===== src/rtl/dct_block_arbiter.sv =====
// dct_block_arbiter
// Shares one DCT_0 HLS core between two 32-bit host stream channels.
// The core is granted to one channel for a whole block of BLOCK_WORDS input
// words and BLOCK_WORDS output words. Input words go to the core's X port and
// the core's Y words go back to that channel's output FIFO. Ownership is
// re-arbitrated round-robin only at block boundaries. If the owning channel
// closes mid-block, the core is held in reset for two cycles and the partial
// block is dropped.
//
// Optional build macro: DCT_ARB_STATS_EN adds the blk_cnt0, blk_cnt1 and
// abort_cnt statistics outputs.
module dct_block_arbiter #(
  parameter int DATA_W      = 32,
  parameter int BLOCK_WORDS = 64,
  parameter int CNT_W       = 7
) (
  input  logic              bus_clk,
  input  logic              ap_rst,
  input  logic              ch0_open,
  input  logic              ch1_open,
  // channel 0 FIFOs
  input  logic [DATA_W-1:0] ch0_in_dout,
  input  logic              ch0_in_empty,
  output logic              ch0_in_rd_en,
  output logic [DATA_W-1:0] ch0_out_din,
  output logic              ch0_out_wr_en,
  input  logic              ch0_out_full,
  // channel 1 FIFOs
  input  logic [DATA_W-1:0] ch1_in_dout,
  input  logic              ch1_in_empty,
  output logic              ch1_in_rd_en,
  output logic [DATA_W-1:0] ch1_out_din,
  output logic              ch1_out_wr_en,
  input  logic              ch1_out_full,
  // core streams
  output logic [DATA_W-1:0] X_dout,
  output logic              X_empty_n,
  input  logic              X_read,
  input  logic [DATA_W-1:0] Y_din,
  output logic              Y_full_n,
  input  logic              Y_write,
  // control / status
  output logic              core_rst,
  output logic              grant,
  output logic              busy
`ifdef DCT_ARB_STATS_EN
  ,
  output logic [31:0]       blk_cnt0,
  output logic [31:0]       blk_cnt1,
  output logic [15:0]       abort_cnt
`endif
);

  typedef enum logic [1:0] {
    S_IDLE  = 2'd0,
    S_BUSY  = 2'd1,
    S_DONE  = 2'd2,
    S_ABORT = 2'd3
  } state_t;

  localparam logic [CNT_W-1:0] BLK_END = CNT_W'(BLOCK_WORDS);
  localparam logic [CNT_W-1:0] CNT_ONE = CNT_W'(1);

  state_t           state;
  logic [CNT_W-1:0] in_cnt;
  logic [CNT_W-1:0] out_cnt;
  logic             rr_next;
  logic             abort_ph;

  logic              req0;
  logic              req1;
  logic              sel_open;
  logic              sel_empty;
  logic              sel_full;
  logic [DATA_W-1:0] sel_dout;
  logic              x_take;
  logic              y_take;
  logic              block_done;

  // Per-channel requests and the views of the granted channel's FIFOs
  always_comb begin
    req0       = ch0_open & ~ch0_in_empty;
    req1       = ch1_open & ~ch1_in_empty;
    sel_open   = grant ? ch1_open     : ch0_open;
    sel_empty  = grant ? ch1_in_empty : ch0_in_empty;
    sel_full   = grant ? ch1_out_full : ch0_out_full;
    sel_dout   = grant ? ch1_in_dout  : ch0_in_dout;
    block_done = (in_cnt == BLK_END) && (out_cnt == BLK_END);
  end

  // Core-side handshakes: only live in BUSY and gated by the block word budget
  always_comb begin
    X_dout    = sel_dout;
    X_empty_n = 1'b0;
    Y_full_n  = 1'b0;
    if (state == S_BUSY) begin
      X_empty_n = ~sel_empty & (in_cnt < BLK_END);
      Y_full_n  = ~sel_full & (out_cnt < BLK_END);
    end
    x_take = X_read & X_empty_n;
    y_take = Y_write & Y_full_n;
  end

  // FIFO strobes steered to the granted channel only
  always_comb begin
    ch0_in_rd_en  = x_take & ~grant;
    ch1_in_rd_en  = x_take & grant;
    ch0_out_wr_en = y_take & ~grant;
    ch1_out_wr_en = y_take & grant;
    ch0_out_din   = Y_din;
    ch1_out_din   = Y_din;
  end

  // Status outputs; the core is also reset for the two ABORT cycles
  always_comb begin
    busy     = (state == S_BUSY);
    core_rst = ap_rst | (state == S_ABORT);
  end

  // Block FSM: grant, per-block word counters, round-robin pointer
  always_ff @(posedge bus_clk or posedge ap_rst) begin
    if (ap_rst) begin
      state    <= S_IDLE;
      in_cnt   <= '0;
      out_cnt  <= '0;
      grant    <= 1'b0;
      rr_next  <= 1'b0;
      abort_ph <= 1'b0;
    end else begin
      case (state)
        S_IDLE: begin
          if (req0 | req1) begin
            grant   <= (req0 & req1) ? rr_next : req1;
            in_cnt  <= '0;
            out_cnt <= '0;
            state   <= S_BUSY;
          end
        end
        S_BUSY: begin
          if (!sel_open) begin
            in_cnt   <= '0;
            out_cnt  <= '0;
            abort_ph <= 1'b0;
            state    <= S_ABORT;
          end else if (block_done) begin
            state <= S_DONE;
          end else begin
            if (x_take) in_cnt  <= in_cnt + CNT_ONE;
            if (y_take) out_cnt <= out_cnt + CNT_ONE;
          end
        end
        S_DONE: begin
          rr_next <= ~grant;
          state   <= S_IDLE;
        end
        S_ABORT: begin
          rr_next  <= ~grant;
          in_cnt   <= '0;
          out_cnt  <= '0;
          abort_ph <= 1'b1;
          if (abort_ph) state <= S_IDLE;
        end
        default: state <= S_IDLE;
      endcase
    end
  end

`ifdef DCT_ARB_STATS_EN
  // Completed-block and abort statistics, free-running with wrap
  always_ff @(posedge bus_clk or posedge ap_rst) begin
    if (ap_rst) begin
      blk_cnt0  <= '0;
      blk_cnt1  <= '0;
      abort_cnt <= '0;
    end else begin
      if (state == S_DONE) begin
        if (grant) blk_cnt1 <= blk_cnt1 + 32'd1;
        else       blk_cnt0 <= blk_cnt0 + 32'd1;
      end
      if ((state == S_BUSY) && !sel_open) abort_cnt <= abort_cnt + 16'd1;
    end
  end
`endif

endmodule


===== config.mk =====
export PLATFORM = asap7
export DESIGN_NAME = dct_block_arbiter
export DESIGN_NICKNAME = d
export VERILOG_FILES = /design/src/rtl/dct_block_arbiter.sv
export SDC_FILE = /design/constraint.sdc
export NUM_CORES = 1
export LEC_CHECK = 0
export BUFFER_PORTS_ARGS = -buffer_cell BUFx4_ASAP7_75t_R
export CAP_MARGIN = 0
export CELL_PAD_IN_SITES_DETAIL_PLACEMENT = 0
export CELL_PAD_IN_SITES_GLOBAL_PLACEMENT = 2
export CORE_MARGIN = 3
export CORE_UTILIZATION = 20
export CORNER = TC
export CTS_CLUSTER_DIAMETER = 5
export DETAILED_ROUTE_END_ITERATION = 10
export PLACE_DENSITY = 0.82
export SLEW_MARGIN = 5
export SYNTH_ARGS = -nofsm -noshare
export SYNTH_HDL_FRONTEND = slang
export SYNTH_SLANG_ARGS = --single-unit

===== constraint.sdc =====
# times in ps, capacitances in fF
create_clock -name bus_clk -period 310 [get_ports bus_clk]
set_input_delay 15.5 -clock bus_clk [delete_from_list [all_inputs] [get_ports bus_clk]]
set_output_delay 15.5 -clock bus_clk [all_outputs]
set_load 0.5 [all_outputs]

## After elaboration in Yosys (flattened, before gate mapping)

Cells that the tools add are included.

- Add/subtract/negate cells: 2
- Bitwise operators: 18
- Equal/unequal tests: 12
- $lt $le $gt $ge: 2
- Reduce and logical (&&, ||, !) cells: 10
- Mux-type cells: 23

Operators by type and width:

| operator | number |
|---|---|
| 7-bit two-way mux | 7 |
| 7-bit one-hot mux with 3 select lines | 2 |
| 32-bit two-way mux | 1 |
| 7-bit by 1-bit adder with 7-bit output, second input constant | 2 |
| 7-bit equality test, second input constant | 2 |
| 7-bit < comparator, second input constant | 2 |
| 1-bit AND | 11 |
| 3-bit by 2-bit != test with 1-bit output, second input constant | 3 |
| 2-bit two-way mux | 4 |
| 2-bit one-hot mux with 4 select lines | 1 |
| 4-bit AND reduction | 2 |
| 1-bit two-way mux | 7 |
| 2-bit != test, second input constant | 3 |
| 1-bit inverter | 5 |
| 2-bit equality test, second input constant | 2 |
| 2-bit AND reduction | 2 |
| 3-bit != test, second input constant | 1 |
| 3-bit AND reduction | 1 |
| 3-bit nonzero test | 1 |
| 2-bit by 1-bit equality test with 1-bit output, second input constant | 1 |
| 2-bit zero test | 1 |
| 1-bit bitwise OR | 2 |
| 1-bit one-hot mux with 2 select lines | 1 |
| 2-bit nonzero test | 1 |
| other kinds (2) | 2 |

- Register bits after elaboration: 19
- Bits of input ports: 106

## Longest topological paths before layout

Gate-level depths: netlist (run 1).

- Word-level depth: 9
- Depth in mapped cells: 8
- Depth with buffers taken out: 5

## Worst setup path before layout (run 1)

No wires, ideal clock.

- Path type: flip-flop to flip-flop
- Start point: register grant
- End point: register out_cnt[5]
- Setup time: 18.8 ps
- Data arrival time: 238.1 ps
- Stages on the path, launching flop included: 9
- Buffers on the path: 3
- Path slack: 53.1 ps
- Required time: 291.2 ps
- Period minus slack after synthesis: 256.9 ps
- Path through: DFFASRHQNx1 -> BUFx6f -> INVx2 -> AO21x1 -> BUFx6f -> AND2x4 -> BUFx3 -> AND3x1 -> OA21x2

- Word-level cells in the longest chain between the ends: 7
- Elaborated cells on any way between the ends: 11
- Those cells by class: eq/ne (2); mux (5); bitwise (3); reduce/logical (1)

Ends and longest elaborated chain:

| element | RTL line | source |
|---|---|---|
| start, declared | 44 | `output logic grant,` |
| start signal, assigned | 133 | `grant <= (req0 & req1) ? rr_next : req1;` |
| 1-bit two-way mux | 86 | `sel_full = grant ? ch1_out_full : ch0_out_full;` |
| 1-bit inverter | 98 | `Y_full_n = ~sel_full & (out_cnt < BLK_END);` |
| 1-bit AND | 98 |  |
| 1-bit two-way mux | 96 | `if (state == S_BUSY) begin` |
| 1-bit AND | 101 | `y_take = Y_write & Y_full_n;` |
| 3-bit by 2-bit != test with 1-bit output (no source line) | n/a |  |
| 4-bit AND reduction (no source line) | n/a |  |
| end signal, assigned | 149 | `if (y_take) out_cnt <= out_cnt + CNT_ONE;` |
| end, declared | 66 | `logic [CNT_W-1:0] out_cnt;` |

Several ways; a longest one is shown, not always the timed one.
A chain may end at the register's enable or synchronous reset.

## Final worst setup path (run 1)

- Start point: register grant
- End point: output ch1_out_wr_en

- Word-level cells in the longest chain between the ends: 6

Ends and longest elaborated chain:

| element | RTL line | source |
|---|---|---|
| 1-bit two-way mux | 86 |  |
| 1-bit inverter | 98 |  |
| 1-bit AND | 98 |  |
| 1-bit two-way mux | 96 |  |
| 1-bit AND | 101 |  |
| 1-bit AND * | 109 | `ch1_out_wr_en = y_take & grant;` |
| end, declared | 33 | `output logic ch1_out_wr_en,` |

Mark *: on every way between the ends. The rest lies on a longest branch, timed or not.

==> results.md, run 1 <==
Outcome:
- The flow ran to the end, and the final reports show no timing, DRC or antenna violations.

Drt:
- After detailed routing, the average wire length per cell comes to between 2 and 2.5 µm.
- The amount of wire on M3 after detailed routing is 354 µm.
- The remaining antenna violation count after routing is 0.
- The number of vias per cell after detailed routing is 6.18.
- In this run, the number of DRC markers left after iteration 0 of detailed routing was 77.
- The M4 wire length is 223 µm.
- The detailed router put a total of 435 µm of wire on M2.
- In the routed design, unresolved DRC markers number 0.
- The overall via count from detail_route is 2708.
- The number of detailed-routing iterations run before antenna repair is 4.
- The total wirelength of the detailed-routed design is between 1000 and 1500 µm.

Clock network:
- The H-tree depth reported by CTS is 1.
- The longest clock path from root to sink contains 2 buffers.
- The post-CTS setup buffer count is 0.
- TritonCTS built the clock tree.
- The root buffer cell chosen for the clock tree is BUFx4.
- The clock transition time at the flip-flop clock pins of the worst setup and hold paths is about 22 ps.
- Counting the buffers created by CTS gives 3.
- Counting every sink on the clock net gives 19.
- The clock latency reported for the late side of the worst-skew pair is 52 ps.

Yosys:
- After synthesis, the most frequently instantiated cells are BUFx2 (72), AO21x1 (44), AND2x2 (40).
- Averaged over all synthesized cells, the footprint is 0.105 µm².
- The total of warnings raised by yosys is 1.
- The predominant post-synthesis flop cell is DFFASRHQNx1.
- Summed over all instances, the cell type with the most area after synthesis is DFFASRHQNx1.
- The async set-or-reset flop fraction in the synthesized netlist is 100%.
- The top cell type by area accounts for 24.1% of the synthesized area.
- By area the synthesized netlist is led by DFFASRHQNx1 (24%), BUFx2 (18%), AO21x1 (13%).
- The most common cell in the netlist is BUFx2.
- The synthesized design contains 19 register bits.
- Summing every instance area after synthesis gives 29.8 µm².
- Sequential cells were found to cover 24.1% of the synthesized design area.
- Synthesis handed over a netlist of 285 instances.
- The number of distinct library cells after synthesis is 28.

Global route:
- The via count of the first global-routing pass is 2532.
- The first global-routing pass estimated 1530 µm of wire.
- Entering global routing, the biggest net connects 37 pins.
- Global routing used 3.69% of the available tracks.
- The total grt overflow is 0.

Worst setup path:
- Data on the critical path is required at its endpoint by 295 ps.
- The most critical setup path has its startpoint at grant.
- By startpoint and endpoint, the worst setup path is classified as reg2out.
- In this run the critical register-to-register path is captured at out_cnt[4].
- STA puts the critical path data arrival time at about 280 ps.
- The capturing instance or port of the critical path is ch1_out_wr_en.
- STA classifies the critical path startpoint as a flop.
- The highest net fanout along the worst path is 24.
- The worst setup path is captured at a primary output.
- The number of cells on the worst reg-to-reg path is 5.
- The worst register-to-register path begins at grant.
- The slack of the worst reg-to-reg path is 14 ps.

Finish:
- The fraction of final layout cells with drive strength greater than 1 is 52.6%.
- The layout overhead on the synthesized area is 34.3%.
- In the final layout, the multi-input gates occupy between 15 and 20 µm².
- The antenna diode count is 0.
- The sequential cell area in the final layout is 7.20 µm².
- The number of nets at the end of the flow is 457.
- Cells fill between 20% and 30% of the core in the end.
- The layout has 677 filler cells.

Power:
- The share of total power in combinational logic is 75.1%.
- Summed over all nets, the switching power comes to approximately 200 µW.
- The sequential fraction of design power is 14.7%.
- The part of the total power dissipated in the clock network is 10.3%.
- The worst-case IR drop observed on VDD is just under 3 mV.
- The overall power of the completed layout is 533 µW.
- Internal power comes to roughly 330 µW.
- Power spread over the standard cell area amounts to between 10000 and 15000 mW/mm².
- The static leakage is 34.0 nW.
- The switching portion of total power is 38.2%.

Timing:
- After routing, the total negative slack on setup checks comes to 0 ps.
- The worst path needs roughly 300 ps of the cycle, external delays included.
- The count of pins over their slew limit is 0.
- The number of hold violations in the final report is 0.
- The worst pin sits at a relative slew slack of between 40 and 50%.
- At the pin with the least slew margin, the transition time is 163 ps.
- Setup violations remaining at the end of the flow were counted as 0.
- The final worst clock skew is 2.82 ps.
- Setup repair after global routing left no endpoint under its margin.
- Hold is met by 8.04 ps.
- Based on the critical path, the design can be clocked at up to around 3400 MHz.
- The final period utilization is between 90% and 100%.
- Once routing completed, OpenROAD measured the worst setup slack at around 13 ps.

Place:
- At the end of routability-driven placement, the weighted congestion stood at 0.564.
- The number of buffers added on ports is around 110.
- The placed wire-length estimate after detailed placement is 941 µm.
- The worst slack at placement is roughly 18 ps.

Floorplan:
- The area enclosed by the die boundary is 332 µm².
- For this configuration, the core starts out at a cell density of 20.7%.
- The I/O pin count is around 210.
- The die is between 15 and 20 µm wide.
- The die extent in y is about 18 µm.
- In this run the standard cell core region covers 144 µm².
- In this run the core area contains 44 standard-cell rows.

Worst hold path:
- The tightest min-delay check is of the in2async type.

Flow run:
- Max-cap violations in this run came to 0.
-- flip-flops by register name (all words and copies together) (netlist names) --
| name | flops |
|---|---|
| abort_ph | 1 |
| grant | 1 |
| rr_next | 1 |
| in_cnt | 7 |
| out_cnt | 7 |
| state | 2 |
-- cell usage in the layout (no fill, tap or decap) --
| cell type | Yosys | final |
|---|---|---|
| OR3x1 | 7 | 7 |
| OA21x2 | 5 | 5 |
| AO21x1 | 44 | 44 |
| NAND3x1 | 1 | 1 |
| INVx2 | 1 | 1 |
| AND4x1 | 7 | 7 |
| AO221x1 | 2 | 2 |
| TIEHIx1 | 1 | 19 |
| AO22x1 | 1 | 1 |
| AND2x2 | 40 | 40 |
| AND3x1 | 14 | 14 |
| AO32x1 | 4 | 4 |
| OR2x2 | 5 | 5 |
| BUFx4 | 0 | 117 |
| OA211x2 | 6 | 6 |
| NOR2x1 | 9 | 9 |
| AND5x1 | 5 | 5 |
| BUFx3 | 3 | 3 |
| DFFASRHQNx1 | 19 | 19 |
| BUFx2 | 72 | 2 |
| AOI22x1 | 3 | 3 |
| AO211x2 | 1 | 1 |
| OR4x1 | 3 | 3 |
| BUFx6f | 2 | 1 |
| INVx1 | 22 | 22 |
| AND2x4 | 1 | 1 |
| NAND2x1 | 4 | 4 |
| AO21x2 | 1 | 1 |
| BUFx10 | 0 | 1 |
| AOI21x1 | 2 | 2 |
-- timing repair --
item | CTS | global route
endpoints found under the setup margin | 0 | 0
gates resized for setup | 0 | 0
hold buffers | 2 | 0
hold endpoints to repair | 1 | 0
-- routing by layer --
| metal | vias up | track usage (%) | share of wire (%) |
|---|---|---|---|
| M1 | 1013 | - | - |
| M2 | 1363 | 8.47 | 40 |
| M3 | 212 | 5.44 | 32 |
| M4 | 102 | 3.03 | 20 |
| M5 | 18 | 1.37 | 6.9 |
| M6 | 0 | 0.111 | 0.092 |
| M7 | - | 0 | 0 |
-- worst max-delay path, stage by stage (launching register included) --
cell         delay [ps]
DFFASRHQNx1          80
BUFx6f               36
NOR2x1               21
AO21x1               30
AND3x1               30
BUFx4                25
-- power by group through the flow --
stage / clock network (mW) / logic (mW) / registers [mW]
after detailed placement: 0 / 0.405 / 0.0801
after floorplan: 0 / 0.275 / 0.0737
after global routing: 0.0576 / 0.424 / 0.0795
final: 0.0546 / 0.400 / 0.0782
after global placement: 0 / 0.405 / 0.0798
after CTS: 0.0553 / 0.407 / 0.0785
-- through the flow --
stage,instances,cell area [µm²]
floorplan,303,30.6
global placement,432,39.4
detailed placement,432,39.4
CTS,438,40.1
global route,438,40.1
finish,438,40.1
-- worst min path at each step --
stage,startpoint,to,slack [ps]
floorplan,ch1_open,state[0],25
global placement,Y_din[20],ch0_out_din[20],31
detailed placement,Y_din[20],ch0_out_din[20],31
CTS,ap_rst,abort_ph,9
global route,ch0_open,state[0],14
finish,ap_rst,state[1],8
-- cell families (layout without fill, tap and decap cells) --
logic type      count (synthesis)  after routing  synth area share, %
buf+inv                       100            147                 22.9
simple gates                   96             96                 29.6
compound gates                 69             69                 23.3
flops                          19             19                 24.1
other cells                     1             19                0.147
-- layout make-up --
type | instances | share of cell area (%)
tie | 19 | 2.07
sequential | 19 | 18.0
clock buffer | 4 | 1.27
multi-input combinational | 165 | 39.3
tap | 88 | 6.40
timing repair buffer | 120 | 30.4
inverter | 23 | 2.55
(Power assumes the default switching activity.)
==> run 2, diff against run 1 <==
--- a/config.mk
+++ b/config.mk
@@ -7,14 +7,12 @@
 export LEC_CHECK = 0
 export BUFFER_PORTS_ARGS = -buffer_cell BUFx4_ASAP7_75t_R
 export CAP_MARGIN = 0
-export CELL_PAD_IN_SITES_DETAIL_PLACEMENT = 0
-export CELL_PAD_IN_SITES_GLOBAL_PLACEMENT = 2
 export CORE_MARGIN = 3
-export CORE_UTILIZATION = 20
+export CORE_UTILIZATION = 40
 export CORNER = TC
 export CTS_CLUSTER_DIAMETER = 5
 export DETAILED_ROUTE_END_ITERATION = 10
-export PLACE_DENSITY = 0.82
+export PLACE_DENSITY = 0.83
 export SLEW_MARGIN = 5
 export SYNTH_ARGS = -nofsm -noshare
 export SYNTH_HDL_FRONTEND = slang
==> run 2 against run 1 <==
  * Hold slack hardly changed
  * Clock skew is 2.3 ps higher
  * Non-clock buffer count stayed put
  * Critical endpoint is now ch1_in_rd_en
  * Largest power group unchanged
==> results.md, run 2 (synthesis results as in run 1) <==
Power:
- The power density of the placed cells is 13100 mW/mm² (was 13300 mW/mm²).
- The largest vdd supply drop was 3.73 mV (was 2.95 mV).
- The switching portion of total power is 39.7% (was 38.2%).
- The switching power of the nets is 204 µW (was 203 µW).
- The static leakage was 33.6 nW (was 34.0 nW).
- The cell-internal power is 310 µW (was 329 µW).
- The part of the total power dissipated in the clock network is 7.2% (was 10.3%).
- The sequential fraction of design power is 14.6% (was 14.7%).
- The share of total power in combinational logic was 78.2% (was 75.1%).

Drt:
- The M2 wire length came to 399 µm (was 435 µm).
- The total wirelength of the detailed-routed design came to 1050 µm (was 1090 µm).
- The overall via count from detail_route is 2696 (was 2708).
- The remaining antenna violation count after routing is 0 (unchanged).
- The number of detailed-routing iterations run before antenna repair came to 4 (unchanged).
- The number of vias per cell after detailed routing is 6.54 (was 6.18).
- The post-route DRC violation count is 0 (unchanged).
- The per-cell routed wire length is 2.54 µm (was 2.49 µm).
- The amount of wire on M3 after detailed routing is 353 µm (was 354 µm).
- The M4 wire length is 219 µm (was 223 µm).
- The initial detailed-routing violation count was 34 (was 77).

Clock network:
- The CTS tree is built (unchanged).
- The clock transition time at the flip-flop clock pins of the worst setup and hold paths is 39 ps (was 22 ps).
- The number of clock sinks is 19 (unchanged).
- The number of buffers created by CTS is 3 (unchanged).
- The buffer levels on the longest clock path is 2 (unchanged).
- The post-CTS setup buffer count came to 0 (unchanged).
- The clock root buffer is BUFx2 (was BUFx4).
- The clock latency reported for the late side of the worst-skew pair is 49 ps (was 52 ps).
- The H-tree depth reported by CTS is 1 (unchanged).

Finish:
- The number of nets at the end of the flow is 457 (unchanged).
- The layout overhead on the synthesized area is 31.1% (was 34.3%).
- The finished layout cell area is 39.1 µm² (was 40.1 µm²).
- The core utilization of the finished layout is 54.5% (was 27.8%).
- The fraction of final layout cells with drive strength greater than 1 is 52.6% (unchanged).
- The leading cell type in the layout, fill and taps excluded is BUFx4 (unchanged).
- The fill cell total of the finished layout was 419 (was 677).
- The count of placed standard cells in the final layout, fillers left out is 412 (was 438).
- Largest regs: in_cnt: 7 flops, out_cnt: 7 flops, state: 2 flops (unchanged).
- The antenna diode count came to 0 (unchanged).
- Most frequent cells in the layout: BUFx4 (114), AO21x1 (44), AND2x2 (40), INVx1 (22) (was BUFx4 (117), AO21x1 (44), AND2x2 (40), INVx1 (22)).

Global route:
- The maximum number of pins on one net before global-route repair is 42 (was 37).
- The total global-route track usage is 5.52% (was 3.69%).
- The via count of the first global-routing pass is 2417 (was 2532).
- The total grt overflow came to 0 (unchanged).
- The wire length of the first global-routing pass is 1480 µm (was 1530 µm).

Worst setup path:
- The kind of start point of the critical path is a flop (unchanged).
- The highest net fanout along the worst path is 41 (was 24).
- The kind of end point of the critical path is a primary output (unchanged).
- The required time at the endpoint of the critical path is 295 ps (about the same).
- The kind of critical path is reg2out (unchanged).
- The signal arrival time at the worst endpoint is 278 ps (was 281 ps).

Worst hold path:
- The path category of the worst min-delay check is in2async (unchanged).

Timing:
- The accumulated negative setup slack is 0 ps (unchanged).
- The relative slew slack is 48.1% (was 49.2%).
- The slack of the critical path is 16.6 ps (was 13.5 ps).
- Setup repair after global routing missed its margin: no (unchanged).
- The number of hold violations in the final report was 0 (unchanged).
- The count of pins over their slew limit is 0 (unchanged).
- The final period utilization is 94.6% (was 95.7%).
- The fmax is 3410 MHz (was 3370 MHz).
- The transition time at the pin with the least slew margin was 166 ps (was 163 ps).
- The final count of negative-setup-slack endpoints is 0 (unchanged).
- The final worst clock skew is 5.07 ps (was 2.82 ps).
- The post-route minimum period was 293 ps (was 297 ps).

Floorplan:
- The chip width is 14.6 µm (was 18.2 µm).
- The starting density of the core is 41.5% (was 20.7%).
- The core outline area came to 71.9 µm² (was 144 µm²).
- The number of rows created at floorplan is 31 (was 44).
- The die extent in y came to 14.6 µm (was 18.2 µm).
- The I/O pin count is 211 (unchanged).
- The area enclosed by the die boundary is 214 µm² (was 332 µm²).

Place:
- The number of buffers added on ports came to 114 (unchanged).
- The count of placed standard cells including taps was 406 (was 432).
- The weighted congestion at the end of routability-driven global placement is 0.517 (was 0.564).
- The placed wire-length estimate after detailed placement was 892 µm (was 941 µm).
- The placement-stage cell area is 38.6 µm² (was 39.4 µm²).
- The worst slack at placement is 12.1 ps (was 18.0 ps).

Flow run:
- The reported max-cap violation count came to 0 (unchanged).

Outcome:
- Status: finished clean (unchanged).
==> run 2: metrics by stage <==
step / power, mW / hold slack (ps)
after floorplan: 0.349 / 25.5
after global placement: 0.476 / 31.0
after detailed placement: 0.480 / 31.0
after CTS: 0.517 / 9.82
after global routing: 0.540 / 11.8
final: 0.514 / 8.00
==> run 2: layer usage <==
layer | GRT usage, % | part of all wire (%)
M3 | 8.24 | 34
M5 | 2.06 | 6.8
M2 | 12.1 | 38
M4 | 4.94 | 21
M6 | 0.312 | 0.38
M7 | 0 | 0
==> run 2: final timing paths <==
kind | slack, ps | end | from | depth (start not counted)
worst max-delay path | 17 | ch1_in_rd_en | grant | 5
worst min-delay path | 8 | abort_ph | ap_rst | 2
worst max register to register | 18 | in_cnt[3] | grant | 5
worst min register to register | 71 | state[1] | abort_ph | 1
max in group asynchronous | 269 | state[1] | ap_rst | 2
min in group bus_clk | 13 | state[0] | ch0_open | 4
==> run 2: critical path, stage by stage (launching register included) <==
cell and delay [ps]:
DFFASRHQNx1 79, BUFx6f 40, NOR2x1 22, AO21x1 30, AND3x1 29, BUFx4 25
==> run 2: layout make-up <==
| cell class | count | area [µm²] | area share [%] |
|---|---|---|---|
| multi-input combinational | 165 | 15.8 | 40.3 |
| tap | 62 | 1.81 | 4.62 |
| clock inverter | 1 | 0.0875 | 0.224 |
| clock buffer | 3 | 0.219 | 0.559 |
| tie | 19 | 0.831 | 2.12 |
| sequential | 19 | 7.20 | 18.4 |
| inverter | 23 | 1.02 | 2.61 |
| timing repair buffer | 120 | 12.2 | 31.1 |
==> run 2: power groups by stage <==
stage | registers [mW] | logic (mW) | clock network [mW]
2_1_floorplan | 0.0737 | 0.275 | 0
3_3_place_gp | 0.0761 | 0.400 | 0
3_5_place_dp | 0.0765 | 0.404 | 0
4_1_cts | 0.0748 | 0.405 | 0.0375
5_1_grt | 0.0759 | 0.425 | 0.0393
6_report | 0.0748 | 0.402 | 0.0371
==> run 2: timing repair <==
item                                    4_1_cts  5_1_grt
endpoints found under the setup margin        6        6
hold buffers                                  2        0
endpoints found under the hold margin         1        0
resized for setup                             2        2
==> run 3, diff against run 2 <==
--- a/config.mk
+++ b/config.mk
@@ -5,14 +5,15 @@
 export SDC_FILE = /design/constraint.sdc
 export NUM_CORES = 1
 export LEC_CHECK = 0
+export ABC_AREA = 1
 export BUFFER_PORTS_ARGS = -buffer_cell BUFx4_ASAP7_75t_R
 export CAP_MARGIN = 0
 export CORE_MARGIN = 3
-export CORE_UTILIZATION = 40
+export CORE_UTILIZATION = 43
 export CORNER = TC
 export CTS_CLUSTER_DIAMETER = 5
 export DETAILED_ROUTE_END_ITERATION = 10
-export PLACE_DENSITY = 0.83
+export PLACE_DENSITY = 0.84
 export SLEW_MARGIN = 5
 export SYNTH_ARGS = -nofsm -noshare
 export SYNTH_HDL_FRONTEND = slang
==> run 3 against run 2 <==
  * Fmax up 1.1%
  * First-iteration DRC count increased by 35%
  * Sequential power fell by 5.5%
  * Wire length grew 3.2%
  * Largest power group unchanged
  * Die area up 4.8%
  * Cell count up 9.2%
  * Utilization grew 2.5 points
  * Area after synthesis up 16%
  * Hold slack better by 0.97 ps
  * Via count up 3.2%
  * Sequential share of layout area decreased by 2.0 points
  * Largest cell class unchanged
  * Setup slack better by 3.2 ps
==> results.md, run 3 <==
Worst setup path:
- The signal arrival time at the worst endpoint was 275 ps (was 278 ps).
- Counting stages on the worst path, the most repeated cell is NOR2x1.
- The number of buffer and inverter instances along the worst setup path is 2 (unchanged).
- The delay contributed by the slowest stage of the critical path is 71 ps (was 79 ps).
- Cells along the critical path: BUFx6f -> AND2x2 -> NOR2x1 -> NAND3x1 -> NOR2x1 -> BUFx4 (was BUFx6f -> NOR2x1 -> AO21x1 -> AND3x1 -> BUFx4).
- The required time at the endpoint of the critical path is 295 ps (about the same).
- The kind of critical path is reg2out (unchanged).
- The kind of end point of the critical path was a primary output (unchanged).
- The kind of cell with the highest combined delay on the critical path is simple AND/OR/NAND/NOR gates (was flip-flops).
- The standard cell with the maximum stage delay on the critical path is DFFASRHQNx1 (unchanged).
- The kind of start point of the critical path is a flop (unchanged).
- The highest net fanout along the worst path was 42 (was 41).

Power:
- The cell-internal power is 330 µW (was 310 µW).
- The switching portion of total power is 43.9% (was 39.7%).
- The largest vdd supply drop came to 4.17 mV (was 3.73 mV).
- The sequential fraction of design power came to 12.0% (was 14.6%).
- The static leakage was 36.9 nW (was 33.6 nW).
- The share of total power in combinational logic was 79.8% (was 78.2%).
- The part of the total power dissipated in the clock network was 8.2% (was 7.2%).
- The switching power of the nets is 258 µW (was 204 µW).
- The power density of the placed cells is 13400 mW/mm² (was 13100 mW/mm²).

Timing:
- The accumulated negative setup slack came to 0 ps (unchanged).
- The count of pins over their slew limit is 0 (unchanged).
- The relative slew slack came to 47.8% (was 48.1%).
- The final hold slack was 8.97 ps (was 8.00 ps).
- The transition time at the pin with the least slew margin was 167 ps (was 166 ps).
- The final worst clock skew is 5.66 ps (was 5.07 ps).
- The final period utilization is 93.6% (was 94.6%).
- Setup repair after global routing missed its margin: no (unchanged).
- The final count of negative-setup-slack endpoints is 0 (unchanged).
- The fmax came to 3450 MHz (was 3410 MHz).
- The slack of the critical path is 19.8 ps (was 16.6 ps).
- The number of hold violations in the final report is 0 (unchanged).
- The post-route minimum period came to 290 ps (was 293 ps).

Global route:
- The via count of the first global-routing pass was 2577 (was 2417).
- The wire length of the first global-routing pass was 1580 µm (was 1480 µm).
- The total grt overflow is 0 (unchanged).
- The maximum number of pins on one net before global-route repair is 43 (was 42).
- The total global-route track usage is 5.61% (was 5.52%).

Yosys:
- Leading post-synthesis cells by instance count: BUFx2 (71), AND2x2 (38), AO21x1 (38) (was BUFx2 (72), AO21x1 (44), AND2x2 (40)).
- The total of warnings raised by yosys was 1 (unchanged).
- Cells taking the most area after synthesis: DFFASRHQNx1 (21%), BUFx2 (15%), OAI21x1 (11%) (was DFFASRHQNx1 (24%), BUFx2 (18%), AO21x1 (13%)).
- The predominant post-synthesis flop cell is DFFASRHQNx1 (unchanged).
- The mean instance size in the synthesized netlist is 0.108 µm² (was 0.105 µm²).
- The number of storage elements in the synthesis netlist was 19 (unchanged).
- The mapped cell area is 34.7 µm² (was 29.8 µm²).
- The area share of the leading cell type in the synthesized netlist was 20.8% (was 24.1%).
- The synthesized netlist cell count came to 320 (was 285).
- The proportion of synthesized chip area in sequential cells is 20.8% (was 24.1%).
- The number of distinct library cells after synthesis is 27 (was 28).
- The most common cell in the netlist is BUFx2 (unchanged).
- The largest area contributor in the synthesized netlist is DFFASRHQNx1 (unchanged).
- The async set-or-reset flop fraction in the synthesized netlist is 100% (unchanged).

Clock network:
- The clock root buffer was BUFx2 (unchanged).
- The buffer levels on the longest clock path is 2 (unchanged).
- The H-tree depth reported by CTS came to 1 (unchanged).
- The number of buffers created by CTS is 3 (unchanged).
- The clock latency reported for the late side of the worst-skew pair is 50 ps (was 49 ps).
- The CTS tree is built (unchanged).
- The number of hold-repair buffers added at the cts stage is 0 (was 2).
- The clock transition time at the flip-flop clock pins of the worst setup and hold paths is 38 ps (was 39 ps).
- The number of clock sinks is 19 (unchanged).

Finish:
- The fraction of final layout cells with drive strength greater than 1 was 47.2% (was 52.6%).
- The layout overhead on the synthesized area is 26.5% (was 31.1%).
- Largest regs: in_cnt: 7 flops, out_cnt: 7 flops, state: 2 flops (unchanged).
- The fill cell total of the finished layout is 425 (was 419).
- The number of nets at the end of the flow is 493 (was 457).
- The antenna diode count is 0 (unchanged).
- Most frequent cells in the layout: BUFx4 (114), AO21x1 (38), AND2x2 (38), OAI21x1 (33), INVx1 (28) (was BUFx4 (114), AO21x1 (44), AND2x2 (40), INVx1 (22)).
- The core utilization of the finished layout is 57.0% (was 54.5%).
- The leading cell type in the layout, fill and taps excluded is BUFx4 (unchanged).

Floorplan:
- The core outline area is 77.0 µm² (was 71.9 µm²).
- The starting density of the core was 45.1% (was 41.5%).
- The number of rows created at floorplan is 32 (was 31).
- The chip width is 15.0 µm (was 14.6 µm).
- The area enclosed by the die boundary is 224 µm² (was 214 µm²).
- The I/O pin count was 211 (unchanged).
- The die extent in y is 15.0 µm (was 14.6 µm).

Drt:
- The post-route DRC violation count is 0 (unchanged).
- The overall via count from detail_route is 2782 (was 2696).
- The initial detailed-routing violation count is 46 (was 34).
- The per-cell routed wire length was 2.40 µm (was 2.54 µm).
- The total wirelength of the detailed-routed design is 1080 µm (was 1050 µm).
- The number of detailed-routing iterations run before antenna repair is 4 (unchanged).
- The remaining antenna violation count after routing came to 0 (unchanged).
- The number of vias per cell after detailed routing is 6.18 (was 6.54).

Place:
- The weighted congestion at the end of routability-driven global placement is 0.508 (was 0.517).
- The placed wire-length estimate after detailed placement was 948 µm (was 892 µm).
- The worst slack at placement is 31.8 ps (was 12.1 ps).
- The number of buffers added on ports is 114 (unchanged).

Flow run:
- The reported max-cap violation count was 0 (unchanged).

Worst hold path:
- The path category of the worst min-delay check is in2async (unchanged).

Outcome:
- Status: finished clean (unchanged).
## run 3: changes by cell type after synthesis, moves of 7 or more
cell     before  now
AOI21x1       2    9
AND4x1        7    0
NOR2x1        9   19
AND3x1       14    1
NAND2x1       4   22
OAI21x1       0   33
## run 3: cells by family (layout without fill, tap and decap cells)
family,count (synthesis),count (layout),share of synthesized area (%)
buffers and inverters,108,156,22.4
and+or+nand+nor,107,107,30.9
AOI/OAI and AO/OA,81,81,24.0
DFF,19,19,20.8
xor gates and xnor gates,4,4,1.85
other,1,19,0.126
## run 3: final timing paths
check	start	endpoint	slack, ps	cells after the start
max	grant	ch1_out_wr_en	20	6
min	ap_rst	state[0]	9	2
max reg2reg	grant	out_cnt[5]	25	8
min reg2reg	out_cnt[1]	out_cnt[1]	72	3
max in group asynchronous	ap_rst	in_cnt[6]	267	2
min in group bus_clk	ch1_open	grant	14	4
## run 3: metal layers
layer / routed length [µm] / share of wire [%] / global-route usage, % / vias up
M7: 0 / 0 / 0 / -
M6: 13 / 1.2 / 0.746 / 0
M5: 103 / 9.5 / 2.78 / 40
M4: 188 / 17 / 4.50 / 108
M3: 399 / 37 / 9.00 / 189
M2: 376 / 35 / 11.2 / 1382
M1: - / - / - / 1063
## run 3: power groups by stage
stage          clock network [mW]  logic (mW)  registers, mW
6_report                   0.0483       0.469         0.0707
2_1_floorplan                   0       0.343         0.0713
5_1_grt                    0.0507       0.496         0.0715
3_5_place_dp                    0       0.472         0.0742
3_3_place_gp                    0       0.469         0.0739
4_1_cts                    0.0486       0.473         0.0724
## run 3: metrics by stage
stage | instances | power [mW] | instance area (µm²)
after global placement | 445 | 0.543 | 43.4
after floorplan | 338 | 0.414 | 35.5
after detailed placement | 445 | 0.546 | 43.4
final | 450 | 0.588 | 43.9
after global routing | 450 | 0.618 | 43.9
after CTS | 449 | 0.594 | 43.8
## run 3: what timing repair did
item                       4_1_cts  5_1_grt
setup endpoints to repair        0        3
setup buffers                    0        1
resized for setup                0        0
## run 3: cell type report
class | instances | area [µm²] | share of cell area (%)
tie cells | 19 | 0.831 | 1.89
flip-flops and latches | 19 | 7.20 | 16.4
repair buffers | 121 | 12.3 | 28.0
multi-input cells | 192 | 19.7 | 44.9
well taps | 64 | 1.87 | 4.25
clock buffers | 4 | 0.423 | 0.964
inverters | 31 | 1.56 | 3.56
